$ cat src/rtl/dsp_mac_cell_param.sv
// One FIOS multiply-accumulate cell: P = W + Z + A*B with valid-tagged A/B and M pipelines.
// Cells chain through PCIN_i/PCOUT_o to form a Montgomery datapath row.
module dsp_mac_cell_param #(
  parameter int OP_WIDTH    = 17,
  parameter int ACC_WIDTH   = 48,
  parameter int ABREG       = 1,
  parameter int MREG        = 1,
  parameter int CREG        = 1,
  parameter int P_OUT_WIDTH = 2 * OP_WIDTH
) (
  input  logic                   clock_i,
  input  logic                   reset_i,
  input  logic                   valid_i,
  input  logic [2:0]             mode_i,
  input  logic [OP_WIDTH-1:0]    A_i,
  input  logic [OP_WIDTH-1:0]    B_i,
  input  logic [ACC_WIDTH-1:0]   C_i,
  input  logic                   CREG_en_i,
  input  logic [ACC_WIDTH-1:0]   PCIN_i,
  output logic                   valid_o,
  output logic [ACC_WIDTH-1:0]   PCOUT_o,
  output logic [P_OUT_WIDTH-1:0] P_o,
  output logic                   carry_o
);

  localparam int PW = 2 * OP_WIDTH;

  if (ABREG < 0 || ABREG > 2) begin : g_bad_abreg
    $error("dsp_mac_cell_param: ABREG must be 0..2");
  end
  if (MREG < 0 || MREG > 1) begin : g_bad_mreg
    $error("dsp_mac_cell_param: MREG must be 0..1");
  end
  if (CREG < 0 || CREG > 1) begin : g_bad_creg
    $error("dsp_mac_cell_param: CREG must be 0..1");
  end
  if (PW >= ACC_WIDTH) begin : g_bad_width
    $error("dsp_mac_cell_param: 2*OP_WIDTH must be below ACC_WIDTH");
  end
  if (P_OUT_WIDTH < 1 || P_OUT_WIDTH > ACC_WIDTH) begin : g_bad_pout
    $error("dsp_mac_cell_param: P_OUT_WIDTH must be 1..ACC_WIDTH");
  end

  logic [OP_WIDTH-1:0] a_s;
  logic [OP_WIDTH-1:0] b_s;
  logic [2:0]          mode_ab;
  logic                vld_ab;

  // Mode and valid ride alongside A/B so the Z/W select always matches its own product.
  if (ABREG == 0) begin : g_ab_bypass
    assign a_s     = A_i;
    assign b_s     = B_i;
    assign mode_ab = mode_i;
    assign vld_ab  = valid_i;
  end else begin : g_ab_pipe
    logic [OP_WIDTH-1:0] a_q    [ABREG];
    logic [OP_WIDTH-1:0] b_q    [ABREG];
    logic [2:0]          mode_q [ABREG];
    logic                vld_q  [ABREG];

    always_ff @(posedge clock_i) begin
      if (reset_i) begin
        for (int i = 0; i < ABREG; i++) begin
          a_q[i]    <= '0;
          b_q[i]    <= '0;
          mode_q[i] <= '0;
          vld_q[i]  <= 1'b0;
        end
      end else begin
        a_q[0]    <= A_i;
        b_q[0]    <= B_i;
        mode_q[0] <= mode_i;
        vld_q[0]  <= valid_i;
        for (int i = 1; i < ABREG; i++) begin
          a_q[i]    <= a_q[i-1];
          b_q[i]    <= b_q[i-1];
          mode_q[i] <= mode_q[i-1];
          vld_q[i]  <= vld_q[i-1];
        end
      end
    end

    assign a_s     = a_q[ABREG-1];
    assign b_s     = b_q[ABREG-1];
    assign mode_ab = mode_q[ABREG-1];
    assign vld_ab  = vld_q[ABREG-1];
  end

  logic [PW-1:0] m_c;
  logic [PW-1:0] m_s;
  logic [2:0]    mode_p;
  logic          vld_p;

  assign m_c = {{OP_WIDTH{1'b0}}, a_s} * {{OP_WIDTH{1'b0}}, b_s};

  if (MREG == 0) begin : g_m_bypass
    assign m_s    = m_c;
    assign mode_p = mode_ab;
    assign vld_p  = vld_ab;
  end else begin : g_m_pipe
    logic [PW-1:0] m_q;
    logic [2:0]    mode_q;
    logic          vld_q;

    always_ff @(posedge clock_i) begin
      if (reset_i) begin
        m_q    <= '0;
        mode_q <= '0;
        vld_q  <= 1'b0;
      end else begin
        m_q    <= m_c;
        mode_q <= mode_ab;
        vld_q  <= vld_ab;
      end
    end

    assign m_s    = m_q;
    assign mode_p = mode_q;
    assign vld_p  = vld_q;
  end

  logic [ACC_WIDTH-1:0] c_val;

  // The C register is not part of the beat pipeline: whatever it holds when a beat reaches P is used.
  if (CREG == 1) begin : g_creg
    logic [ACC_WIDTH-1:0] c_q;

    always_ff @(posedge clock_i) begin
      if (reset_i) begin
        c_q <= '0;
      end else if (CREG_en_i) begin
        c_q <= C_i;
      end
    end

    assign c_val = c_q;
  end else begin : g_creg_bypass
    assign c_val = C_i;
  end

  logic [ACC_WIDTH-1:0] p_q;
  logic [ACC_WIDTH-1:0] p_d;
  logic                 carry_q;
  logic                 carry_d;
  logic                 valid_q;
  logic [ACC_WIDTH-1:0] z_val;
  logic [ACC_WIDTH-1:0] w_val;
  logic [ACC_WIDTH:0]   sum;

  always_comb begin
    z_val = '0;
    case (mode_p[1:0])
      2'b01:   z_val = PCIN_i;
      2'b10:   z_val = p_q;
      2'b11:   z_val = PCIN_i >> OP_WIDTH;
      default: z_val = '0;
    endcase
    w_val = mode_p[2] ? c_val : '0;
    // Bit ACC_WIDTH of a modulo-2^(ACC_WIDTH+1) sum equals bit ACC_WIDTH of the full three-way sum.
    sum = {1'b0, w_val} + {1'b0, z_val} + {{(ACC_WIDTH + 1 - PW){1'b0}}, m_s};
    p_d     = p_q;
    carry_d = carry_q;
    if (vld_p) begin
      p_d     = sum[ACC_WIDTH-1:0];
      carry_d = sum[ACC_WIDTH];
    end
  end

  always_ff @(posedge clock_i) begin
    if (reset_i) begin
      p_q     <= '0;
      carry_q <= 1'b0;
      valid_q <= 1'b0;
    end else begin
      p_q     <= p_d;
      carry_q <= carry_d;
      valid_q <= vld_p;
    end
  end

  assign valid_o = valid_q;
  assign PCOUT_o = p_q;
  assign P_o     = p_q[P_OUT_WIDTH-1:0];
  assign carry_o = carry_q;

endmodule

$ cat config.mk
export PLATFORM = asap7
export DESIGN_NAME = dsp_mac_cell_param
export DESIGN_NICKNAME = d
export VERILOG_FILES = /design/src/rtl/dsp_mac_cell_param.sv
export SDC_FILE = /design/constraint.sdc
export NUM_CORES = 1
export LEC_CHECK = 0
export BUFFER_PORTS_ARGS = -buffer_cell BUFx3_ASAP7_75t_R
export CAP_MARGIN = 20
export CORE_UTILIZATION = 45
export CORNER = WC
export CTS_BUF_LIST = BUFx4_ASAP7_75t_R
export DETAILED_ROUTE_END_ITERATION = 7
export GPL_ROUTABILITY_DRIVEN = 1
export GPL_TIMING_DRIVEN = 0
export PLACE_DENSITY = 0.75
export SLEW_MARGIN = 20
export SYNTH_ARGS = -nofsm -noshare
export SYNTH_HDL_FRONTEND = slang
export SYNTH_SLANG_ARGS = --single-unit
$ cat constraint.sdc
# times in ps, capacitances in fF
create_clock -name clock_i -period 1640 [get_ports clock_i]
set_input_delay 82 -clock clock_i [delete_from_list [all_inputs] [get_ports clock_i]]
set_output_delay 82 -clock clock_i [all_outputs]
set_load 1 [all_outputs]
# After elaboration in Yosys (flattened, before gate mapping)
# Memories as Yosys holds them, arrays and structs flattened. A register that Yosys moved wholly into a read port is not among the register bits.
# Cells that the tools add are included.
# totals
register_bits	132
latch_bits	0
ramBits	38
rom_bits	0
input_bits	137
out_inout_bits	84
elab_cells	32
memories	4
# op_classes
add_sub_neg	2
mul	1
div	0
n_lt_le_gt_ge	0
eq_ne	3
shift	0
muxes	13
bitwise	0
n_reduce_logical	4
# mem_list
memory	words	word_bits	read_ports	rd_ports_with_merged_regs	write_ports	line	text
g_ab_pipe.a_q	1	17	1	0	1	56	logic [OP_WIDTH-1:0] a_q [ABREG];
g_ab_pipe.b_q	1	17	1	0	1	57	logic [OP_WIDTH-1:0] b_q [ABREG];
g_ab_pipe.mode_q	1	3	1	1	1	58	logic [2:0] mode_q [ABREG];
g_ab_pipe.vld_q	1	1	1	1	1	59	logic vld_q [ABREG];
# op_table
operator	count
48-bit case mux with 3 select lines	1
48-bit by 48-bit adder with 49-bit output	1
49-bit by 34-bit adder with 49-bit output	1
48-bit 2-to-1 mux	1
17-bit by 17-bit multiplier with 34-bit output	1
17-bit 2-to-1 mux	2
17-bit OR reduction	2
1-bit 2-to-1 mux	8
2-bit == test (second input constant)	2
3-bit 2-to-1 mux	1
3-bit OR reduction	1
2-bit by 1-bit == test with 1-bit output (second input constant)	1
1-bit OR reduction	1

# Longest topological paths before layout
# Gate-level depths: netlist of run 1.
# depth
depth_word	4
ltp_mapped	24
mapped_depth_nobuf	22

# Worst setup path after synthesis of run 1
# No wires, ideal clock.
# synth_path
kind	flip-flop to flip-flop
start	mem g_ab_pipe.a_q[0][3]
end	reg g_m_pipe.m_q[25]
setup_ps	28.1
t_arrival_ps	1268.5
required_time_ps	1611.9
path_slack_ps	343.4
path_stages_with_launch	24
path_buffers	3
period_less_slack_ps	1296.6
path_cell_list	DFFHQNx1 -> BUFx2 -> BUFx2 -> NOR2x1 -> FAx1 -> XNOR2x1 -> OR3x2 -> INVx4 -> FAx1 -> INVx1 -> OA21x2 -> NAND2x1 -> INVx1 -> FAx1 -> BUFx2 -> AND2x2 -> OA31x2 -> AO211x2 -> AND5x1 -> OR5x1 -> AND2x2 -> OA211x2 -> XNOR2x2 -> AND2x2
# synth_via
elab_chain_cells	2
# synth_rtl
item	line	text
from (decl)	56	
memory 1 x 17 bit	-	
17-bit by 17-bit multiplier with 34-bit output	94	assign m_c = {{OP_WIDTH{1'b0}}, a_s} * {{OP_WIDTH{1'b0}}, b_s};
to (signal assigned)	111	m_q <= m_c;
to (decl)	101	logic [PW-1:0] m_q;
# No other way between the ends.
# A chain may end at the register's enable or synchronous reset.

# Worst setup path in the final report of run 1
# layout_path
start	mem g_ab_pipe.a_q[0][16]
end	reg g_m_pipe.m_q[33]
# Same word-level chain as after synthesis.

==> results of run 1 <==
worst max-delay path, stage by stage, from the launching register on:
cell and delay [ps]:
DFFHQNx1 114, BUFx2 73, BUFx2 78, NOR2x1 44, FAx1 92, INVx1 30, FAx1 60, INVx1 29
FAx1 93, INVx1 31, FAx1 81, INVx1 37, FAx1 63, INVx1 29, FAx1 125, XOR2x2 82
NAND2x1 22, OR3x1 51, OR5x1 88, AO21x1 45, AND2x2 37, OR4x1 61, AOI21x1 19
cell type report:
type                    count  area [um^2]
well taps                 241         7.03
repair buffers            304         25.4
flip-flops and latches    174         50.7
fillers                  3563          332
multi-input cells        1762          214
plain buffers             249         18.4
clock buffers              17         1.74
inverters                 490         21.5
clock inverters            14         2.20
registers in the layout, indices dropped and copies added (netlist names), 3 cells and up:
register          flops
PCOUT_o              48
c_val                48
g_m_pipe.m_q         34
g_ab_pipe.a_q        17
g_ab_pipe.b_q        17
g_ab_pipe.mode_q      3
g_m_pipe.mode_q       3
power groups by stage:
stage / clock network [mW] / logic [mW] / registers (mW)
2_1_floorplan: 0 / 0.205 / 0.121
3_3_place_gp: 0 / 0.235 / 0.122
3_5_place_dp: 0 / 0.237 / 0.122
4_1_cts: 0.0588 / 0.239 / 0.118
5_1_grt: 0.0623 / 0.251 / 0.118
6_report: 0.0580 / 0.239 / 0.118
how the worst max path moves through the flow:
| stage | slack [ps] | to | start |
|---|---|---|---|
| finish | 224 | g_m_pipe.m_q[33] | g_ab_pipe.a_q[0][16] |
| global route | 158 | g_m_pipe.m_q[33] | g_ab_pipe.a_q[0][16] |
| CTS | 222 | g_m_pipe.m_q[33] | g_ab_pipe.a_q[0][16] |
| detailed placement | 237 | g_m_pipe.m_q[33] | g_ab_pipe.a_q[0][16] |
| global placement | 227 | g_m_pipe.m_q[33] | g_ab_pipe.a_q[0][3] |
| floorplan | 343 | g_m_pipe.m_q[25] | g_ab_pipe.a_q[0][3] |
logic make-up after synthesis:
family | count (synthesis) | synth area share
compound gates | 375 | 0.140
xor+xnor | 222 | 0.117
fa+ha+maj | 322 | 0.199
buf+inv | 739 | 0.131
flops | 174 | 0.167
simple gates | 843 | 0.246
placed cells by master, fill, tap and decap left out, drive strengths merged, types with 37 or more instances in the layout:
master / instances
INV: 500
MAJ: 70
NAND2: 135
AO21: 92
AND2: 133
FA: 252
XNOR2: 133
XOR2: 89
AO22: 37
OR3: 66
DFFHQN: 174
OA21: 75
BUF: 570
NOR2: 348
OA211: 93
OR2: 102
per-layer routing:
metal	track usage	vias to the layer above	routed length, um
M7	0	-	0
M6	0	0	6
M4	0.0327	158	846
M2	0.252	12200	2450
M5	0.0200	6	186
M3	0.220	1445	3390
M1	-	8226	-
metrics by stage:
step	worst slack [ps]	util	hold slack [ps]
global route	158	0.506	1.34
finish	224	0.506	18.6
detailed placement	237	0.492	72.2
floorplan	343	-	71.7
global placement	227	0.491	72.4
CTS	222	0.506	7.10
==> impl_metrics.env, run 1 <==
export IMPL_grt_overflow_total=0
export IMPL_yosysSeqAreaShare=0.167
export IMPL_cts_sinks=174
export IMPL_clockPowerShare=0.140
export IMPL_synthToLayoutAreaGrowth_pct=11.9
export IMPL_synth_commonest_cells="INVx1, NOR2x1, FAx1"
export IMPL_reg2reg_from="g_ab_pipe.a_q[0][16]"
export IMPL_slew_violations=0
export IMPL_clock_fmax_ghz=0.706
export IMPL_p_sw_mw=0.167
export IMPL_drt_total_wl_mm=6.88
export IMPL_synth_main_ff_cell="DFFHQNx1"
export IMPL_clock_latency_ps=132
export IMPL_crit_arrival_ps=1518
export IMPL_routabilityCongestion=0.616
export IMPL_core_um2=673
export IMPL_tns_ps=0
export IMPL_syn_avg_cell_area_um2=0.114
export IMPL_min_period_ps=1416
export IMPL_synth_top_cell_by_area="FAx1"
export IMPL_combPwrFrac=0.577
export IMPL_synth_cell_type_count=45
export IMPL_cts_resized=0
export IMPL_hold_path_depth=3
export IMPL_rsz0062_at_grt="no"
export IMPL_cts_tree="done"
export IMPL_path_max_fanout=10
export IMPL_rr_endpoint="g_m_pipe.m_q[33]"
export IMPL_drtPass1Iterations=4
export IMPL_placed_area_um2=331
export IMPL_ir_worst_vdd_mv=0.773
export IMPL_synthTopCellsByArea="FAx1, DFFHQNx1, NOR2x1"
export IMPL_numPortBuffers=220
export IMPL_finalHoldViolCount=0
export IMPL_cts_htree_levels=4
export IMPL_yosysMostFrequentCell="INVx1"
export IMPL_grt_pass1_wl_mm=10.8
export IMPL_drv_cap=0
export IMPL_endpoint_kind="flop"
export IMPL_hold_start="C_i[32]"
export IMPL_num_antenna_cells=0
export IMPL_die_area_um2=785
export IMPL_cts_hold_buf=76
export IMPL_via_per_inst=6.76
export IMPL_cp_data_required_time_ps=1742
export IMPL_wl_per_cell_um=2.12
export IMPL_internal_power_mw=0.244
export IMPL_synth_top_cell_area_share=0.169
export IMPL_fin_skew_ps=12.9
export IMPL_post_synth_instance_area_um2=305
export IMPL_powerDensity_nw_per_um2=1220
export IMPL_worst_hold_path_type="primary input to flop"
export IMPL_clkTransAtPathRegs_ps=52
export IMPL_worstHoldEndpoint="c_val[32]"
export IMPL_dpl_cell_count=3138
export IMPL_worstSetupPathType="flop to flop"
export IMPL_track_usage=0.108
export IMPL_cts_setup_buffers=0
export IMPL_ys_ff_latch=174
export IMPL_cts_buffers=17
export IMPL_instances_no_fill=3251
export IMPL_final_area_um2=341
export IMPL_rows=96
export IMPL_ys_async_sr_fraction=0
export IMPL_route_detailed_drc=0
export IMPL_place_hpwl_mm=5.90
export IMPL_critPathLaunchType="flop"
export IMPL_rr_worst_depth=22
export IMPL_synth_nets=3064
export IMPL_cts_root_buffer="BUFx4"
export IMPL_switching_share=0.402
export IMPL_start_util=0.452
export IMPL_dieWidth_um=28.0
export IMPL_setup_viol=0
export IMPL_leakage_nw=4250
export IMPL_clockBufferDepth=2
export IMPL_regToRegSetupSlack_ps=224
export IMPL_period_share=0.863
export IMPL_ios=221
export IMPL_syn_inst=2675
export IMPL_die_h_um=28.0
export IMPL_fin_nets=3387
export IMPL_vias=22000
export IMPL_finalPower_mw=0.415
export IMPL_slew_headroom=0.418
export IMPL_drive_gt1_frac=0.431
export IMPL_grt_max_degree=17
export IMPL_yosysWarnings=1
export IMPL_initialDrtViolationCount=479
export IMPL_status="finished clean"
export IMPL_pwr_share_seq=0.284
export IMPL_drtAntennaViolNets=0
export IMPL_grt_pass1_vias=20500
export IMPL_worst_pin_slew_ps=186
Power figures use the tool's default switching activity.
==> run 2, diff against run 1 <==
--- a/config.mk
+++ b/config.mk
@@ -5,8 +5,10 @@
 export SDC_FILE = /design/constraint.sdc
 export NUM_CORES = 1
 export LEC_CHECK = 0
+export ABC_AREA = 1
 export BUFFER_PORTS_ARGS = -buffer_cell BUFx3_ASAP7_75t_R
 export CAP_MARGIN = 20
+export CORE_MARGIN = 0.75
 export CORE_UTILIZATION = 45
 export CORNER = WC
 export CTS_BUF_LIST = BUFx4_ASAP7_75t_R
==> impl_metrics.env, run 2 <==
export IMPL_clock_fmax_ghz=0.755
export IMPL_dpl_cell_count=3167
export IMPL_placed_area_um2=325
export IMPL_fin_skew_ps=14.2
export IMPL_ir_worst_vdd_mv=0.534
export IMPL_drtPass1Iterations=4
export IMPL_final_common_cell="INVx1"
export IMPL_synth_main_ff_cell="DFFHQNx1"
export IMPL_routabilityCongestion=0.631
export IMPL_rsz0062_at_grt="no"
export IMPL_cp_data_required_time_ps=1745
export IMPL_synth_top_cell_area_share=0.172
export IMPL_grt_max_degree=21
export IMPL_cts_htree_levels=4
export IMPL_tns_ps=0
export IMPL_ys_ff_latch=174
export IMPL_status="finished clean"
export IMPL_instances_no_fill=3305
export IMPL_die_area_um2=744
export IMPL_syn_inst=2710
export IMPL_critPathLaunchType="flop"
export IMPL_synth_nets=3099
export IMPL_clkTransAtPathRegs_ps=54
export IMPL_multi_input_area_um2=208
export IMPL_track_usage=0.114
export IMPL_synth_comb_area_leader="simple AND/OR/NAND/NOR gates"
export IMPL_cts_tree="done"
export IMPL_cts_root_buffer="BUFx4"
export IMPL_ys_async_sr_fraction=0
export IMPL_synth_xor_area_frac=0.102
export IMPL_worst_pin_slew_ps=159
export IMPL_start_util=0.453
export IMPL_leakage_nw=4280
export IMPL_layout_common_cells="INVx1, NOR2x1, BUFx2"
export IMPL_clockBufferDepth=2
export IMPL_period_share=0.807
export IMPL_wl_m2_mm=2.42
export IMPL_drv_cap=0
export IMPL_cts_hold_buf=96
export IMPL_synth_commonest_cells="INVx1, NOR2x1, FAx1"
export IMPL_endpoint_kind="flop"
export IMPL_dieWidth_um=27.3
export IMPL_cts_setup_buffers=0
export IMPL_die_h_um=27.3
export IMPL_wl_m3_mm=3.48
export IMPL_yosysWarnings=1
export IMPL_final_area_um2=339
export IMPL_setup_viol=0
export IMPL_drt_total_wl_mm=6.86
export IMPL_cts_resized=0
export IMPL_drtAntennaViolNets=0
export IMPL_yosysMostFrequentCell="INVx1"
export IMPL_register_area_um2=50.7
export IMPL_ios=221
export IMPL_cts_sinks=174
export IMPL_grt_pass1_vias=20300
export IMPL_rows=95
export IMPL_path_max_fanout=10
export IMPL_yosys_area_share_simple=0.236
export IMPL_slew_headroom=0.502
export IMPL_synth_compound_area_frac=0.183
export IMPL_slew_violations=0
export IMPL_dr_wl_m4_um=812
export IMPL_crit_arrival_ps=1429
export IMPL_synthAdderAreaFrac=0.175
export IMPL_synthToLayoutAreaGrowth_pct=13.3
export IMPL_wl_per_cell_um=2.08
export IMPL_synth_top_cell_by_area="FAx1"
export IMPL_finalHoldViolCount=0
export IMPL_post_synth_instance_area_um2=299
export IMPL_num_antenna_cells=0
export IMPL_worst_hold_path_type="primary input to flop"
export IMPL_cts_buffers=17
export IMPL_place_hpwl_mm=5.98
export IMPL_yosysSeqAreaShare=0.170
export IMPL_powerDensity_nw_per_um2=1220
export IMPL_core_um2=661
export IMPL_grt_overflow_total=0
export IMPL_syn_avg_cell_area_um2=0.110
export IMPL_min_period_ps=1324
export IMPL_numPortBuffers=219
export IMPL_synthTopCellsByArea="FAx1, DFFHQNx1, NOR2x1"
export IMPL_fin_nets=3443
export IMPL_fill_cells=3633
export IMPL_via_per_inst=6.52
export IMPL_grt_pass1_wl_mm=10.6
export IMPL_route_detailed_drc=0
export IMPL_vias=21600
export IMPL_clock_latency_ps=132
export IMPL_synth_cell_type_count=38
export IMPL_initialDrtViolationCount=482
export IMPL_drive_gt1_frac=0.355
export IMPL_worstSetupPathType="flop to flop"
-- run 2: worst paths after layout --
path	to	slack, ps	from	cells past startpoint
setup reg to reg	g_m_pipe.m_q[28]	316	g_ab_pipe.a_q[0][2]	24
setup / recovery	g_m_pipe.m_q[28]	316	g_ab_pipe.a_q[0][2]	24
hold / removal	c_val[7]	17	C_i[7]	3
hold reg to reg	g_m_pipe.mode_q[1]	57	g_ab_pipe.mode_q[0][1]	1
-- run 2: cell type report --
class / instances / share of cell area
Multi-Input combinational cell: 1761 / 0.614
Inverter: 573 / 0.0741
Tap cell: 238 / 0.0205
Clock inverter: 15 / 0.0124
Timing Repair Buffer: 325 / 0.0793
Clock buffer: 17 / 0.00512
Buffer: 202 / 0.0452
Sequential cell: 174 / 0.150
-- run 2: logic make-up after synthesis --
group / after synthesis
and+or+nand+nor: 791
buffers and inverters: 775
AOI/OAI and AO/OA: 522
adders and majority gates: 258
xor gates and xnor gates: 190
DFF: 174
-- run 2: worst max-delay path: stages (launching register included) --
cell and delay (ps):
DFFHQNx1 100, BUFx2 74, BUFx2 87, NOR2x1 48, FAx1 76, INVx1 33
FAx1 129, INVx1 51, NAND2x1 31, INVx1 25, FAx1 55, INVx1 27
XOR2x2 58, FAx1 126, NAND2x1 66, INVx2 27, NOR3x1 23, AOI21x1 25
OAI21x1 34, AOI21x1 32, OAI21x1 44, AOI21x1 41, OAI21x1 33, OAI21x1 26
NOR2x2 18
-- run 2: per-stage QoR --
stage / worst slack (ps) / total power [mW] / utilization / hold slack [ps]
2_1_floorplan: 472 / 0.314 / - / 71.7
3_3_place_gp: 350 / 0.342 / 0.492 / 73.4
3_5_place_dp: 328 / 0.344 / 0.492 / 73.1
4_1_cts: 321 / 0.413 / 0.512 / 0.782
5_1_grt: 256 / 0.429 / 0.513 / 0.199
6_report: 316 / 0.412 / 0.513 / 16.8
-- run 2: layer usage --
layer,part of all wire,vias up,GRT usage
M1,-,8263,-
M2,0.35,11800,0.262
M3,0.51,1348,0.242
M4,0.12,149,0.0303
M5,0.022,4,0.0195
M6,0.00058,0,0
M7,0,-,0
-- run 2: where the power goes --
part | internal (mW) | switching, mW
registers | 0.112 | 0.00355
logic | 0.105 | 0.119
clock network | 0.0223 | 0.0466
==> run 3, diff against run 2 <==
--- a/config.mk
+++ b/config.mk
@@ -15,7 +15,7 @@
 export DETAILED_ROUTE_END_ITERATION = 7
 export GPL_ROUTABILITY_DRIVEN = 1
 export GPL_TIMING_DRIVEN = 0
-export PLACE_DENSITY = 0.75
+export PLACE_DENSITY = 0.78
 export SLEW_MARGIN = 20
 export SYNTH_ARGS = -nofsm -noshare
 export SYNTH_HDL_FRONTEND = slang
==> constraint.sdc (replaced) <==
# times in ps, capacitances in fF
create_clock -name clock_i -period 1079 [get_ports clock_i]
set_input_delay 53.95 -clock clock_i [delete_from_list [all_inputs] [get_ports clock_i]]
set_output_delay 53.95 -clock clock_i [all_outputs]
set_load 1 [all_outputs]
==> impl_metrics.env, run 3 (synthesis gave the netlist of run 2 again) <==
export IMPL_status="finished with violations"
export IMPL_violations="negative setup slack"
export IMPL_die_area_um2=744
export IMPL_grt_max_degree=20
export IMPL_clock_fmax_ghz=0.861
export IMPL_routabilityCongestion=0.642
export IMPL_wl_per_cell_um=2.11
export IMPL_synthToLayoutAreaGrowth_pct=24.8
export IMPL_dpl_cell_count=3167
export IMPL_place_hpwl_mm=6.00
export IMPL_numPortBuffers=219
export IMPL_clock_latency_ps=131
export IMPL_route_detailed_drc=0
export IMPL_cts_htree_levels=4
export IMPL_grt_pass1_vias=21800
export IMPL_endpoint_kind="flop"
export IMPL_vias=23600
export IMPL_reg2reg_from="g_ab_pipe.b_q[0][9]"
export IMPL_drv_cap=0
export IMPL_critPathLaunchType="flop"
export IMPL_worstSetupPathType="flop to flop"
export IMPL_path_max_fanout=10
export IMPL_num_antenna_cells=0
export IMPL_rr_worst_depth=24
export IMPL_start_util=0.453
export IMPL_drive_gt1_frac=0.429
export IMPL_worstHoldEndpoint="c_val[1]"
export IMPL_powerDensity_nw_per_um2=1860
export IMPL_instances_no_fill=3582
export IMPL_slew_headroom=0.501
export IMPL_final_common_cell="INVx1"
export IMPL_grt_pass1_wl_mm=11.3
export IMPL_ios=221
export IMPL_layout_common_cells="INVx1, BUFx2, NOR2x1"
export IMPL_core_um2=661
export IMPL_leakage_nw=4960
export IMPL_cts_buffers=17
export IMPL_rsz0062_at_grt="yes"
export IMPL_grt_overflow_total=0
export IMPL_drtPass1Iterations=4
export IMPL_worst_slack_ps=-81.9
export IMPL_track_usage=0.122
export IMPL_period_share=1.08
export IMPL_cts_sinks=174
export IMPL_fin_nets=3720
export IMPL_cp_data_required_time_ps=1184
export IMPL_hold_start="C_i[1]"
export IMPL_fill_cells=3194
export IMPL_initialDrtViolationCount=510
export IMPL_rr_endpoint="g_m_pipe.m_q[29]"
export IMPL_worst_pin_slew_ps=160
export IMPL_final_util=0.565
export IMPL_crit_arrival_ps=1265
export IMPL_cts_root_buffer="BUFx4"
export IMPL_setup_viol=19
export IMPL_die_h_um=27.3
export IMPL_dieWidth_um=27.3
export IMPL_ir_worst_vdd_mv=1.08
export IMPL_clkTransAtPathRegs_ps=54
export IMPL_min_period_ps=1161
export IMPL_regToRegSetupSlack_ps=-82
export IMPL_drtAntennaViolNets=0
export IMPL_fin_skew_ps=13.2
export IMPL_finalPower_mw=0.695
export IMPL_slew_violations=0
export IMPL_holdWs_ps=14.5
export IMPL_hold_path_depth=4
export IMPL_rows=95
export IMPL_finalHoldViolCount=0
export IMPL_cts_tree="done"
export IMPL_worst_hold_path_type="primary input to flop"
export IMPL_clockBufferDepth=2
export IMPL_drt_total_wl_mm=7.57
export IMPL_via_per_inst=6.60
run 3: cell count changes in the layout (fill, tap and decap cells not counted), sizes merged:
cell	change
BUF	+278
CKINVDC	-1
run 3: worst max-delay path, cell delays in order (launching register included):
cell,delay (ps)
DFFHQNx1,89
BUFx6f,37
BUFx12f,33
NOR2x2,20
FAx1,70
INVx1,33
FAx1,77
INVx1,39
FAx1,72
INVx1,32
FAx1,86
INVx1,37
FAx1,60
INVx1,29
FAx1,80
BUFx3,41
XOR2x2,44
AO21x1,39
BUFx3,32
AO21x1,35
AO21x1,35
AOI21x1,28
OAI21x1,24
AND2x2,39
NOR2x2,16
run 3: worst max path at each step:
stage | endpoint | start | depth (start not counted)
final | g_m_pipe.m_q[29] | g_ab_pipe.b_q[0][9] | 24
after global routing | g_m_pipe.m_q[29] | g_ab_pipe.a_q[0][6] | 24
after CTS | g_m_pipe.m_q[27] | g_ab_pipe.b_q[0][13] | 22
after detailed placement | g_m_pipe.m_q[32] | g_ab_pipe.a_q[0][3] | 24
after global placement | g_m_pipe.m_q[32] | g_ab_pipe.a_q[0][3] | 24
after floorplan | g_m_pipe.m_q[32] | g_ab_pipe.a_q[0][2] | 24
run 3: power breakdown:
part / internal (mW) / switching (mW) / total (mW) / leakage [nW]
Sequential: 0.170 / 0.00569 / 0.176 / 484
Combinational: 0.209 / 0.204 / 0.418 / 4420
Clock: 0.0334 / 0.0676 / 0.101 / 63.1
Total: 0.413 / 0.277 / 0.695 / 4960
run 3: final cells by class:
cell class                      instances  area (um^2)  share of cell area
Timing Repair Buffer                  606         50.1               0.134
Buffer                                198         22.3              0.0598
Multi-Input combinational cell       1761          212               0.568
Sequential cell                       174         50.7               0.136
Clock buffer                           18         1.84             0.00492
Clock inverter                         14         4.01              0.0107
Tap cell                              238         6.94              0.0186
Inverter                              573         25.2              0.0675
run 3: stage by stage:
step | setup slack, ps | area, um^2 | TNS, ps
global placement | -117 | 327 | -1692
detailed placement | -135 | 327 | -1987
global route | -118 | 373 | -1762
floorplan | -11.9 | 301 | -34.4
CTS | -22.6 | 366 | -167
finish | -81.9 | 373 | -1017
run 3: layer usage:
metal	vias to the layer above	global-route usage	wire length (um)
M7	-	0	0
M6	0	0	5
M5	4	0.0243	231
M4	219	0.0287	986
M3	1783	0.268	3950
M2	12800	0.271	2400
M1	8818	-	-
run 3: repair_timing:
action,CTS,global route
gates cloned,3,0
pin swaps,147,161
setup buffers,142,55
hold buffers,184,5
setup endpoints to repair,30,28
endpoints found under the hold margin,91,6
resized for setup,192,64
